### src/rtl/seq_div16x16.sv
// Iterative radix-2 restoring divider, 16/16, signed or unsigned per operation.
// Start/busy/done handshake; quotient, remainder and flags stay registered until the next FIX.
module seq_div16x16 #(
  parameter int WIDTH = 16,
  parameter int CNT_W = 5
) (
  input  logic             clk,
  input  logic             rst,
  input  logic             start,
  input  logic [WIDTH-1:0] A,
  input  logic [WIDTH-1:0] B,
  input  logic             alu_signed,
  output logic             busy,
  output logic             done,
  output logic [WIDTH-1:0] QUOT_RESULT,
  output logic [WIDTH-1:0] REM_RESULT,
  output logic             div_by_zero,
  output logic             overflow,
  output logic             neg_flag,
  output logic             zero_flag
);

  localparam logic [1:0] S_IDLE = 2'd0;
  localparam logic [1:0] S_CALC = 2'd1;
  localparam logic [1:0] S_FIX  = 2'd2;
  localparam logic [1:0] S_DONE = 2'd3;

  localparam logic [WIDTH-1:0] MIN_NEG  = {1'b1, {(WIDTH-1){1'b0}}};
  localparam logic [WIDTH-1:0] ALL_ONES = {WIDTH{1'b1}};
  localparam logic [WIDTH-1:0] ZERO_W   = {WIDTH{1'b0}};
  localparam logic [CNT_W-1:0] LAST_CNT = CNT_W'(WIDTH - 1);
  localparam logic [CNT_W-1:0] ONE_CNT  = CNT_W'(1);

  // Two's-complement negate when neg is set; |MIN_NEG| stays MIN_NEG as an unsigned magnitude.
  function automatic logic [WIDTH-1:0] neg_if(input logic [WIDTH-1:0] v, input logic neg);
    logic [WIDTH-1:0] res;
    if (neg) begin
      res = ~v + WIDTH'(1);
    end else begin
      res = v;
    end
    return res;
  endfunction

  logic [1:0]       r_state;
  logic [CNT_W-1:0] r_cnt;
  logic [WIDTH-1:0] r_dvd;      // dividend magnitude shifting out, quotient bits shifting in
  logic [WIDTH-1:0] r_dvs;
  logic [WIDTH-1:0] r_rem;
  logic [WIDTH-1:0] r_a_raw;
  logic             r_sgn;
  logic             r_sign_q;
  logic             r_sign_r;
  logic             r_dz;
  logic             r_ovf;
  logic             r_busy;
  logic             r_done;
  logic [WIDTH-1:0] r_quot;
  logic [WIDTH-1:0] r_rem_out;
  logic             r_div_by_zero;
  logic             r_overflow;
  logic             r_neg;
  logic             r_zero;

  logic [WIDTH:0]   w_shift;
  logic [WIDTH:0]   w_trial;
  logic [WIDTH-1:0] w_rem_next;
  logic             w_q_bit;
  logic [WIDTH-1:0] w_quot_fix;
  logic [WIDTH-1:0] w_rem_fix;

  // One restoring step plus the sign fix-up applied in FIX.
  always_comb begin
    w_shift = {r_rem, r_dvd[WIDTH-1]};
    w_trial = w_shift - {1'b0, r_dvs};
    w_q_bit = ~w_trial[WIDTH];
    if (w_trial[WIDTH]) begin
      w_rem_next = w_shift[WIDTH-1:0];
    end else begin
      w_rem_next = w_trial[WIDTH-1:0];
    end
    if (r_dz) begin
      w_quot_fix = ALL_ONES;
      w_rem_fix  = r_a_raw;
    end else begin
      w_quot_fix = neg_if(r_dvd, r_sign_q);
      w_rem_fix  = neg_if(r_rem, r_sign_r);
    end
  end

  // Control FSM, datapath registers and registered results.
  always_ff @(posedge clk) begin
    if (rst) begin
      r_state       <= S_IDLE;
      r_cnt         <= {CNT_W{1'b0}};
      r_dvd         <= ZERO_W;
      r_dvs         <= ZERO_W;
      r_rem         <= ZERO_W;
      r_a_raw       <= ZERO_W;
      r_sgn         <= 1'b0;
      r_sign_q      <= 1'b0;
      r_sign_r      <= 1'b0;
      r_dz          <= 1'b0;
      r_ovf         <= 1'b0;
      r_busy        <= 1'b0;
      r_done        <= 1'b0;
      r_quot        <= ZERO_W;
      r_rem_out     <= ZERO_W;
      r_div_by_zero <= 1'b0;
      r_overflow    <= 1'b0;
      r_neg         <= 1'b0;
      r_zero        <= 1'b0;
    end else begin
      case (r_state)
        S_IDLE: begin
          if (start) begin
            r_busy        <= 1'b1;
            r_div_by_zero <= 1'b0;
            r_overflow    <= 1'b0;
            r_a_raw       <= A;
            r_sgn         <= alu_signed;
            r_dvd         <= neg_if(A, alu_signed & A[WIDTH-1]);
            r_dvs         <= neg_if(B, alu_signed & B[WIDTH-1]);
            r_sign_q      <= alu_signed & (A[WIDTH-1] ^ B[WIDTH-1]);
            r_sign_r      <= alu_signed & A[WIDTH-1];
            r_dz          <= (B == ZERO_W);
            r_ovf         <= alu_signed & (A == MIN_NEG) & (B == ALL_ONES);
            r_rem         <= ZERO_W;
            r_cnt         <= {CNT_W{1'b0}};
            if (B == ZERO_W) begin
              r_state <= S_FIX;
            end else begin
              r_state <= S_CALC;
            end
          end else begin
            r_state <= S_IDLE;
          end
        end
        S_CALC: begin
          r_rem <= w_rem_next;
          r_dvd <= {r_dvd[WIDTH-2:0], w_q_bit};
          r_cnt <= r_cnt + ONE_CNT;
          if (r_cnt == LAST_CNT) begin
            r_state <= S_FIX;
          end else begin
            r_state <= S_CALC;
          end
        end
        S_FIX: begin
          r_quot        <= w_quot_fix;
          r_rem_out     <= w_rem_fix;
          r_div_by_zero <= r_dz;
          r_overflow    <= r_ovf;
          r_neg         <= r_sgn & w_quot_fix[WIDTH-1];
          r_zero        <= (w_quot_fix == ZERO_W);
          r_busy        <= 1'b0;
          r_done        <= 1'b1;
          r_state       <= S_DONE;
        end
        S_DONE: begin
          r_done  <= 1'b0;
          r_state <= S_IDLE;
        end
        default: begin
          r_busy  <= 1'b0;
          r_done  <= 1'b0;
          r_state <= S_IDLE;
        end
      endcase
    end
  end

  assign busy        = r_busy;
  assign done        = r_done;
  assign QUOT_RESULT = r_quot;
  assign REM_RESULT  = r_rem_out;
  assign div_by_zero = r_div_by_zero;
  assign overflow    = r_overflow;
  assign neg_flag    = r_neg;
  assign zero_flag   = r_zero;

endmodule

### config.mk
export PLATFORM = asap7
export DESIGN_NAME = seq_div16x16
export DESIGN_NICKNAME = d
export VERILOG_FILES = /design/src/rtl/seq_div16x16.sv
export SDC_FILE = /design/constraint.sdc
export NUM_CORES = 1
export LEC_CHECK = 0
export BUFFER_PORTS_ARGS = -buffer_cell BUFx2_ASAP7_75t_R
export CAP_MARGIN = 10
export CORE_ASPECT_RATIO = 1.5
export CORE_UTILIZATION = 55
export CORNER = BC
export CTS_CLUSTER_DIAMETER = 5
export DETAILED_ROUTE_END_ITERATION = 6
export MAX_ROUTING_LAYER = M5
export PLACE_DENSITY = 0.76
export SYNTH_ARGS = -nofsm -noshare
export SYNTH_HDL_FRONTEND = slang
export SYNTH_SLANG_ARGS = --single-unit
### constraint.sdc
# times in ps, capacitances in fF
create_clock -name clk -period 390 [get_ports clk]
set_clock_uncertainty 10 [all_clocks]
set_input_delay 97.5 -clock clk [delete_from_list [all_inputs] [get_ports clk]]
set_output_delay 97.5 -clock clk [all_outputs]
set_load 2 [all_outputs]
Yosys cells after proc, flatten, opt, wreduce, memory -nomap -nowiden
Index checks and enable logic that the tools add are counted.

word-level totals
  output and inout bits = 38
  input bits = 36
  flip-flop bits (word level) = 114

operators by class
  multiplexer cells = 23
  bitwise operators = 12
  reductions and logical operators = 9
  add/subtract/negate cells = 6
  eq/ne operators = 7

operator list
  operator                                             count
  2-to-1 mux 16 bit                                    9
  adder 16 x 1 -> 16 bit, second input constant        4
  NOT 16 bit                                           4
  case mux 16 bit (2 select lines)                     2
  equality test 16 bit, second input constant          2
  logical NOT 16 bit                                   2
  subtractor 17 x 16 -> 17 bit                         1
  case mux 5 bit (2 select lines)                      1
  case mux 1 bit (2 select lines)                      4
  case mux 2 bit (4 select lines)                      1
  bitwise AND 1 bit                                    6
  2-to-1 mux 2 bit                                     3
  AND reduction 2 bit                                  3
  nonzero test 2 bit                                   3
  adder 5 x 1 -> 5 bit, second input constant          1
  equality test 5 x 4 -> 1 bit, second input constant  1
  2-to-1 mux 5 bit                                     1
  equality test 2 bit, second input constant           2
  equality test 2 x 1 -> 1 bit, second input constant  1
  logical NOT 2 bit                                    1
  2-to-1 mux 1 bit                                     2
  inequality test 2 bit, second input constant         1
  NOT 1 bit                                            1
  bitwise XOR 1 bit                                    1

Logic depth before layout (Yosys ltp)
Gate-level depths: netlist (run 1).

  word-level depth = 5
  mapped depth = 13

Least setup slack after synthesis (run 1)
Ideal clock, no wire load.

  kind = input port to flip-flop
  start point = input port B[4]
  end point = register r_dz
  data required time = 364.8 ps
  data arrival time = 314.7 ps
  stages = 9
  slack = 50.1 ps
  cell sequence = OR5x1 OR4x1 OR3x1 OR3x1 OR2x2 OR3x1 OR3x1 OA21x2 NOR2x1

on the way
  cells in the longest elaborated chain, start to end = 1

ends and longest elaborated chain
  element                 RTL line  text
  start: declaration      11        input logic [WIDTH-1:0] B,
  logical NOT 16 bit      126       r_dz <= (B == ZERO_W);
  end signal: assignment  126
  end: declaration        54        logic r_dz;

Every way passes these cells.
A chain may end at the register's enable or synchronous reset.

Worst setup path in the final report (run 1)
  start point = register r_dvd[15]
  end point = register r_rem[15]

on the way
  cells in the longest elaborated chain, start to end = 3

ends and longest elaborated chain
  element                           RTL line  text
  start: declaration                47        logic [WIDTH-1:0] r_dvd;
  start signal: assignment          122       r_dvd <= neg_if(A, alu_signed & A[WIDTH-1]);
  start signal: assignment          141       r_dvd <= {r_dvd[WIDTH-2:0], w_q_bit};
  subtractor 17 x 16 -> 17 bit      75        w_trial = w_shift - {1'b0, r_dvs};
  2-to-1 mux 16 bit                 77        if (w_trial[WIDTH]) begin
  case mux 16 bit (2 select lines)  114       case (r_state)
  end signal: assignment            140       r_rem <= w_rem_next;
  end: declaration                  49        logic [WIDTH-1:0] r_rem;

Every way passes these cells.

==> reports/results.txt, run 1 <==
Hold Fails Final Rpt: 0
initial core utilization: 55.92%
gp weighted congestion: 0.5966
first-pass GRT wire length: 3605 um
DRC viols: 0
maximum number of pins on one net before global-route repair: 54
grt ovf: 0
Hold WC Path Type: flip-flop to flip-flop
DRT antenna net count: 0
Antenna diodes: 0
Post-Synthesis Cells: 856
Routed WL: 2315 um
setup violators final: 0
sum of negative setup slack: 0 ps
maxcap violations: 0
Buffers on Ports: 73
Critical-path top delay cell: DFFHQNx1
Final HPWL DP: 1724 um
insertion delay to the later sink of the worst-skew pair: 62 ps
Top FF cell, synth: DFFHQNx1
Seq/Total Area, Yosys: 30.53%
Horiz. Die Dim: 13.49 um
Core Rows: 63
Clock Sink Count: 114
chip height: 19.23 um
Reg-to-Reg End: r_rem[15]
Fin Hold WS: 30.57 ps
pwr dens: 13670 mW/mm^2
Iteration-0 DRC Markers: 192
crit-path max FO: 10
share of layout cells above drive strength 1: 44.16%
min Tclk post-route: 326.4 ps
Synth top area share: 30.53%
crit path cell chain: AND2x2 > FAx1 > AO21x1 > AO221x2 > AO221x1 > AND2x2 > OA211x2 > NAND2x1 > AO31x2 > AO32x1
Worst-path clk slew: 11 ps
peak supply drop: 4061 uV
Post-CTS Resized: 0
Final nets: 932
die footprint: 259.4 sq um
CTS root buf: BUFx4
worst setup path category: flip-flop to flip-flop
synth unique cells: 44
max-slew violations: 0
r2r setup slk: 64 ps
HP Start: REM_RESULT[0]
Synth Net Count: 893
H-tree levels: 4
FF+latch count, synth: 114
r2r worst-path depth: 10
unrepaired setup endpoints after global routing: false
run status: finished, final reports clean
syn avg cell area: 0.1272 sq um
Synth area leader: DFFHQNx1
final period utilization: 83.70%
vias in the first global route: 7207
Syn-to-layout area delta: 9.988%
Post-CTS Setup Bufs: 0
Post-CTS Hold Fix Bufs: 0
CTS tree: done
Fmax: 3063 MHz
end of the worst hold path: REM_RESULT[0]
leakage power: 0.08300 uW
Reg-to-Reg Start: r_dvd[15]
CTS Buffer Depth: 2
detail-routed via count per cell: 7.587
most frequent cells in the layout: DFFHQNx1, INVx1, BUFx2, XNOR2x2, OA21x2
Worst setup EP type: flip-flop
TritonRoute pass-1 iters: 4
Post-synth ARST share: 0%
Top cell by count, worst path: AND2x2
CP Launch Type: flip-flop
commonest non-fill, non-tap cell in the layout: DFFHQNx1
I/O pin count: 74
worst stage delay on the critical path: 57 ps
per-cell routed wire length: 2.239 um
Max-Slew Margin vs Limit: 49.10%
CTS Buf Count: 17
Worst EP arrival: 368 ps
Yosys warnings: 1
post-synthesis cell area: 108.9 sq um
hold-critical path depth: 1
top area cells in the synthesized netlist: DFFHQNx1, XNOR2x2, OA211x2
Core Box Area: 194.7 sq um
Fillers: 1052
Least-Margin Pin Slew: 162.9 ps
GR Util All Layers: 14.53%
data required time of the worst path: 432 ps
via count: 7845
-- worst max path at each step --
stage | start | to | slack (ps) | cells past startpoint
2_1_floorplan | B[4] | r_dz | 50 | 9
3_3_place_gp | B[3] | r_dz | 33 | 10
3_5_place_dp | B[3] | r_dz | 30 | 10
4_1_cts | r_dvd[15] | r_rem[15] | 67 | 10
5_1_grt | r_dvd[15] | r_rem[15] | 56 | 10
6_report | r_dvd[15] | r_rem[15] | 64 | 10
-- critical path: cells and delay by family, from the launching register on --
| family | cells | cell delay [ps] |
|---|---|---|
| simple gates | 3 | 75 |
| flops | 1 | 57 |
| fa+ha+maj | 1 | 17 |
| compound gates | 6 | 154 |
-- per-layer routing --
| layer | wire length (um) | global-route usage, % |
|---|---|---|
| M2 | 770 | 20.91 |
| M3 | 1336 | 26.90 |
| M4 | 145 | 2.251 |
| M5 | 63 | 3.226 |
| M6 | 0 | - |
| M7 | 0 | - |
-- layout make-up --
| cell class | instances | area, sq um | share of cell area (%) |
|---|---|---|---|
| Inverter | 94 | 4.199 | 3.506 |
| Tap cell | 126 | 3.674 | 3.068 |
| Sequential cell | 114 | 33.24 | 27.75 |
| Clock buffer | 25 | 5.613 | 4.687 |
| Timing Repair Buffer | 81 | 6.022 | 5.027 |
| Clock inverter | 7 | 0.5978 | 0.4991 |
| Multi-Input combinational cell | 587 | 66.43 | 55.46 |
-- synthesized netlist by cell type (4+ instances only) --
library cell and count:
MAJx2 10, DFFHQNx1 114, OR4x1 10, AO32x1 16, OR2x2 33, OA21x2 55, INVx2 4, OAI21x1 12
AOI211x1 11, XNOR2x2 69, OR3x1 43, AO221x1 13, AND2x2 35, XOR2x2 12, AO22x1 4, NAND2x1 52
OA211x2 52, AOI21x1 13, INVx1 89, AND5x1 7, OA222x2 8, BUFx6f 4, BUFx2 53, OAI22x1 8
AND3x1 27, AND4x1 9, AO21x1 38, NOR2x1 29
-- flip-flops by register name (all words and copies together) (netlist names), 2 cells and up --
name,flops
REM_RESULT,16
r_rem,16
r_a_raw,16
r_state,2
r_dvs,16
r_cnt,5
QUOT_RESULT,16
r_dvd,16
-- logic make-up after synthesis --
family / share of synthesized area [%]
simple gates: 21.21
fa+ha+maj: 1.392
flops: 30.53
xor+xnor: 12.25
buf+inv: 8.475
compound gates: 26.15
-- metrics by stage --
| step | util [%] | instances | setup slack (ps) | instance area, sq um | total power (uW) |
|---|---|---|---|---|---|
| 2_1_floorplan | - | 856 | 50.10 | 108.9 | 995.1 |
| 3_3_place_gp | 58.32 | 1002 | 32.77 | 113.6 | 1014 |
| 3_5_place_dp | 58.32 | 1002 | 29.52 | 113.6 | 1016 |
| 4_1_cts | 61.51 | 1034 | 67.26 | 119.8 | 1636 |
| 5_1_grt | 61.51 | 1034 | 56.00 | 119.8 | 1669 |
| 6_report | 61.51 | 1034 | 63.56 | 119.8 | 1637 |
-- where the power goes --
group | internal (uW) | switching [uW] | total [uW]
logic | 266 | 216 | 482
clock network | 418 | 210 | 629
registers | 480 | 45.9 | 526
Power figures use the tool's default switching activity.
==> run 2: changes to the inputs <==
- ABC_AREA: not set -> 1
- PLACE_DENSITY: 0.76 -> 0.79
- clock period: 390 -> 300 ps (I/O delays scaled with it)
==> reports/results.txt, run 2 <==
most common cell in the synthesized netlist: INVx1
Post-CTS Setup Bufs: 0 (unchanged)
gp weighted congestion: 0.6335 (+6.2%)
top area cells in the synthesized netlist: DFFHQNx1, AOI21x1, NAND2x1
post-synthesis cell area: 120.6 sq um (+11%)
synth cell count leaders: INVx1, AOI21x1, DFFHQNx1
min Tclk post-route: 280.8 ps (-45.68 ps)
Post-Synthesis Cells: 1025 (+20%)
maxcap violations: 0 (unchanged)
Worst-path clk slew: 11 ps (about the same)
CTS Buffer Depth: 2 (unchanged)
run status: finished, final reports clean
Synth Net Count: 1062 (+19%)
synth unique cells: 37 (-16%)
max-slew violations: 0 (unchanged)
Post-CTS Resized: 0 (unchanged)
commonest non-fill, non-tap cell in the layout: INVx1
Synth top area share: 27.56% (-3.0 points)
peak supply drop: 5087 uV (+25%)
Post-synth ARST share: 0% (unchanged)
CTS root buf: BUFx4
Final HPWL DP: 2026 um (+18%)
final period utilization: 93.59% (+9.9 points)
Syn-to-layout area delta: 10.82%
Least-Margin Pin Slew: 166.5 ps (+3.588 ps)
Worst EP arrival: 320 ps (-49 ps)
maximum number of pins on one net before global-route repair: 56 (+3.7%)
setup violators final: 0 (unchanged)
r2r setup slk: 19 ps (-44 ps)
Top FF cell, synth: DFFHQNx1
via count: 8605 (+9.7%)
FF+latch count, synth: 114 (unchanged)
vias in the first global route: 8206 (+14%)
Synth area leader: DFFHQNx1
CTS Buf Count: 17 (unchanged)
most frequent cells in the layout: INVx1, AOI21x1, DFFHQNx1, NAND2x1, NOR2x1
Buffers on Ports: 73 (unchanged)
Routed WL: 2548 um (+10%)
first-pass GRT wire length: 4009 um (+11%)
data required time of the worst path: 339 ps (-93 ps)
leakage power: 0.08710 uW (+4.9%)
wire length on M3: 1504 um (+13%)
share of layout cells above drive strength 1: 29.45% (-15 points)
TritonRoute pass-1 iters: 3 (-1)
Worst setup EP type: flip-flop
hold-critical path depth: 3 (+2)
Seq/Total Area, Yosys: 27.56% (-3.0 points)
DRT antenna net count: 0 (unchanged)
Reg-to-Reg End: r_rem[7]
end of the worst hold path: r_dvs[14]
post-route M2 wirelength: 811 um (+5.3%)
GR Util All Layers: 14.64% (+0.10 points)
I/O pin count: 74 (unchanged)
r2r worst-path depth: 14 (+4)
die footprint: 283.8 sq um (+9.4%)
Horiz. Die Dim: 14.09 um (+4.5%)
Post-CTS Hold Fix Bufs: 0 (unchanged)
CTS tree: done
Iteration-0 DRC Markers: 93 (-52%)
Hold WC Path Type: input port to flip-flop
crit-path max FO: 6 (-4)
HP Start: B[14]
worst setup path category: flip-flop to flip-flop
top sig layer: M5
unrepaired setup endpoints after global routing: false
sum of negative setup slack: 0 ps (unchanged)
Max-Slew Margin vs Limit: 47.98% (-1.1 points)
chip height: 20.14 um (+4.7%)
Final nets: 1134 (+22%)
initial core utilization: 56.21% (+0.29 points)
detail-routed via count per cell: 6.945 (-8.5%)
syn avg cell area: 0.1177 sq um (-7.5%)
H-tree levels: 4 (unchanged)
Yosys warnings: 1 (unchanged)
Core Box Area: 214.6 sq um (+10%)
Reg-to-Reg Start: r_dvd[15]
CP Launch Type: flip-flop
Hold Fails Final Rpt: 0 (unchanged)
Fmax: 3562 MHz (+16%)
per-cell routed wire length: 2.056 um (-8.1%)
pwr dens: 18180 mW/mm^2 (+33%)
Overall Power: 2430 uW (+48%)
DRC viols: 0 (unchanged)
Fillers: 1165 (+11%)
Clock Sink Count: 114 (unchanged)
grt ovf: 0 (unchanged)
insertion delay to the later sink of the worst-skew pair: 62 ps (about the same)
Detail Route M4 WL: 154 um (+6.2%)
Antenna diodes: 0 (unchanged)
Core Rows: 66 (+4.8%)
[run 2: metal layers]
| layer | vias to the layer above | track usage, % |
|---|---|---|
| M5 | 0 | 3.288 |
| M3 | 348 | 27.47 |
| M2 | 4697 | 20.58 |
| M4 | 78 | 2.203 |
| M1 | 3482 | - |
| M6 | 0 | - |
| M7 | - | - |
[run 2: worst max-delay path by stage]
stage / cells after the start / slack (ps) / start / endpoint
3_3_place_gp: 11 / 22 / A[0] / r_dvd[11]
4_1_cts: 14 / 20 / r_dvd[15] / r_rem[7]
5_1_grt: 14 / 5 / r_dvd[15] / r_rem[9]
6_report: 14 / 19 / r_dvd[15] / r_rem[7]
2_1_floorplan: 12 / 15 / r_dvd[15] / r_rem[6]
3_5_place_dp: 11 / 19 / A[0] / r_dvd[11]
[run 2: critical path: stages (launching register included)]
cell and delay, ps:
DFFHQNx1 37, INVx1 18, NOR2x1 17, FAx1 27, INVx1 12, NOR2x1 10, OAI21x1 12, OAI21x1 15
BUFx3 20, NAND2x1 10, AOI21x1 13, INVx1 28, AOI21x1 16, OAI21x1 9, AOI21x1 11
[run 2: layout make-up]
type	count	area [sq um]	area share [%]
Tap cell	132	3.849	2.880
Clock buffer	27	5.030	3.763
Clock inverter	2	0.1458	0.1091
Sequential cell	114	33.24	24.87
Timing Repair Buffer	102	8.092	6.054
Multi-Input combinational cell	703	76.18	56.99
Inverter	159	7.130	5.334
[run 2: logic make-up (layout without fill, tap and decap cells)]
group | Yosys count | count (layout) | synth area share (%)
fa+ha+maj | 1 | 1 | 0.1692
compound gates | 359 | 359 | 32.87
simple gates | 283 | 283 | 22.11
xor+xnor | 60 | 60 | 8.014
buf+inv | 208 | 290 | 9.283
flops | 114 | 114 | 27.56
[run 2: metrics by stage]
stage	setup slack [ps]	std cells	util, %	hold slack (ps)	cell area (sq um)
floorplan	15.25	1025	-	25.05	120.6
CTS	20.31	1239	62.29	18.69	133.7
global placement	22.03	1210	59.88	26.47	128.5
finish	19.24	1239	62.29	20.99	133.7
detailed placement	19.44	1210	59.88	26.68	128.5
global route	4.573	1239	62.29	17.91	133.7
[run 2: report_power, final]
part	internal, uW	switching [uW]
Sequential	639	57.3
Combinational	421	613
Clock	462	238
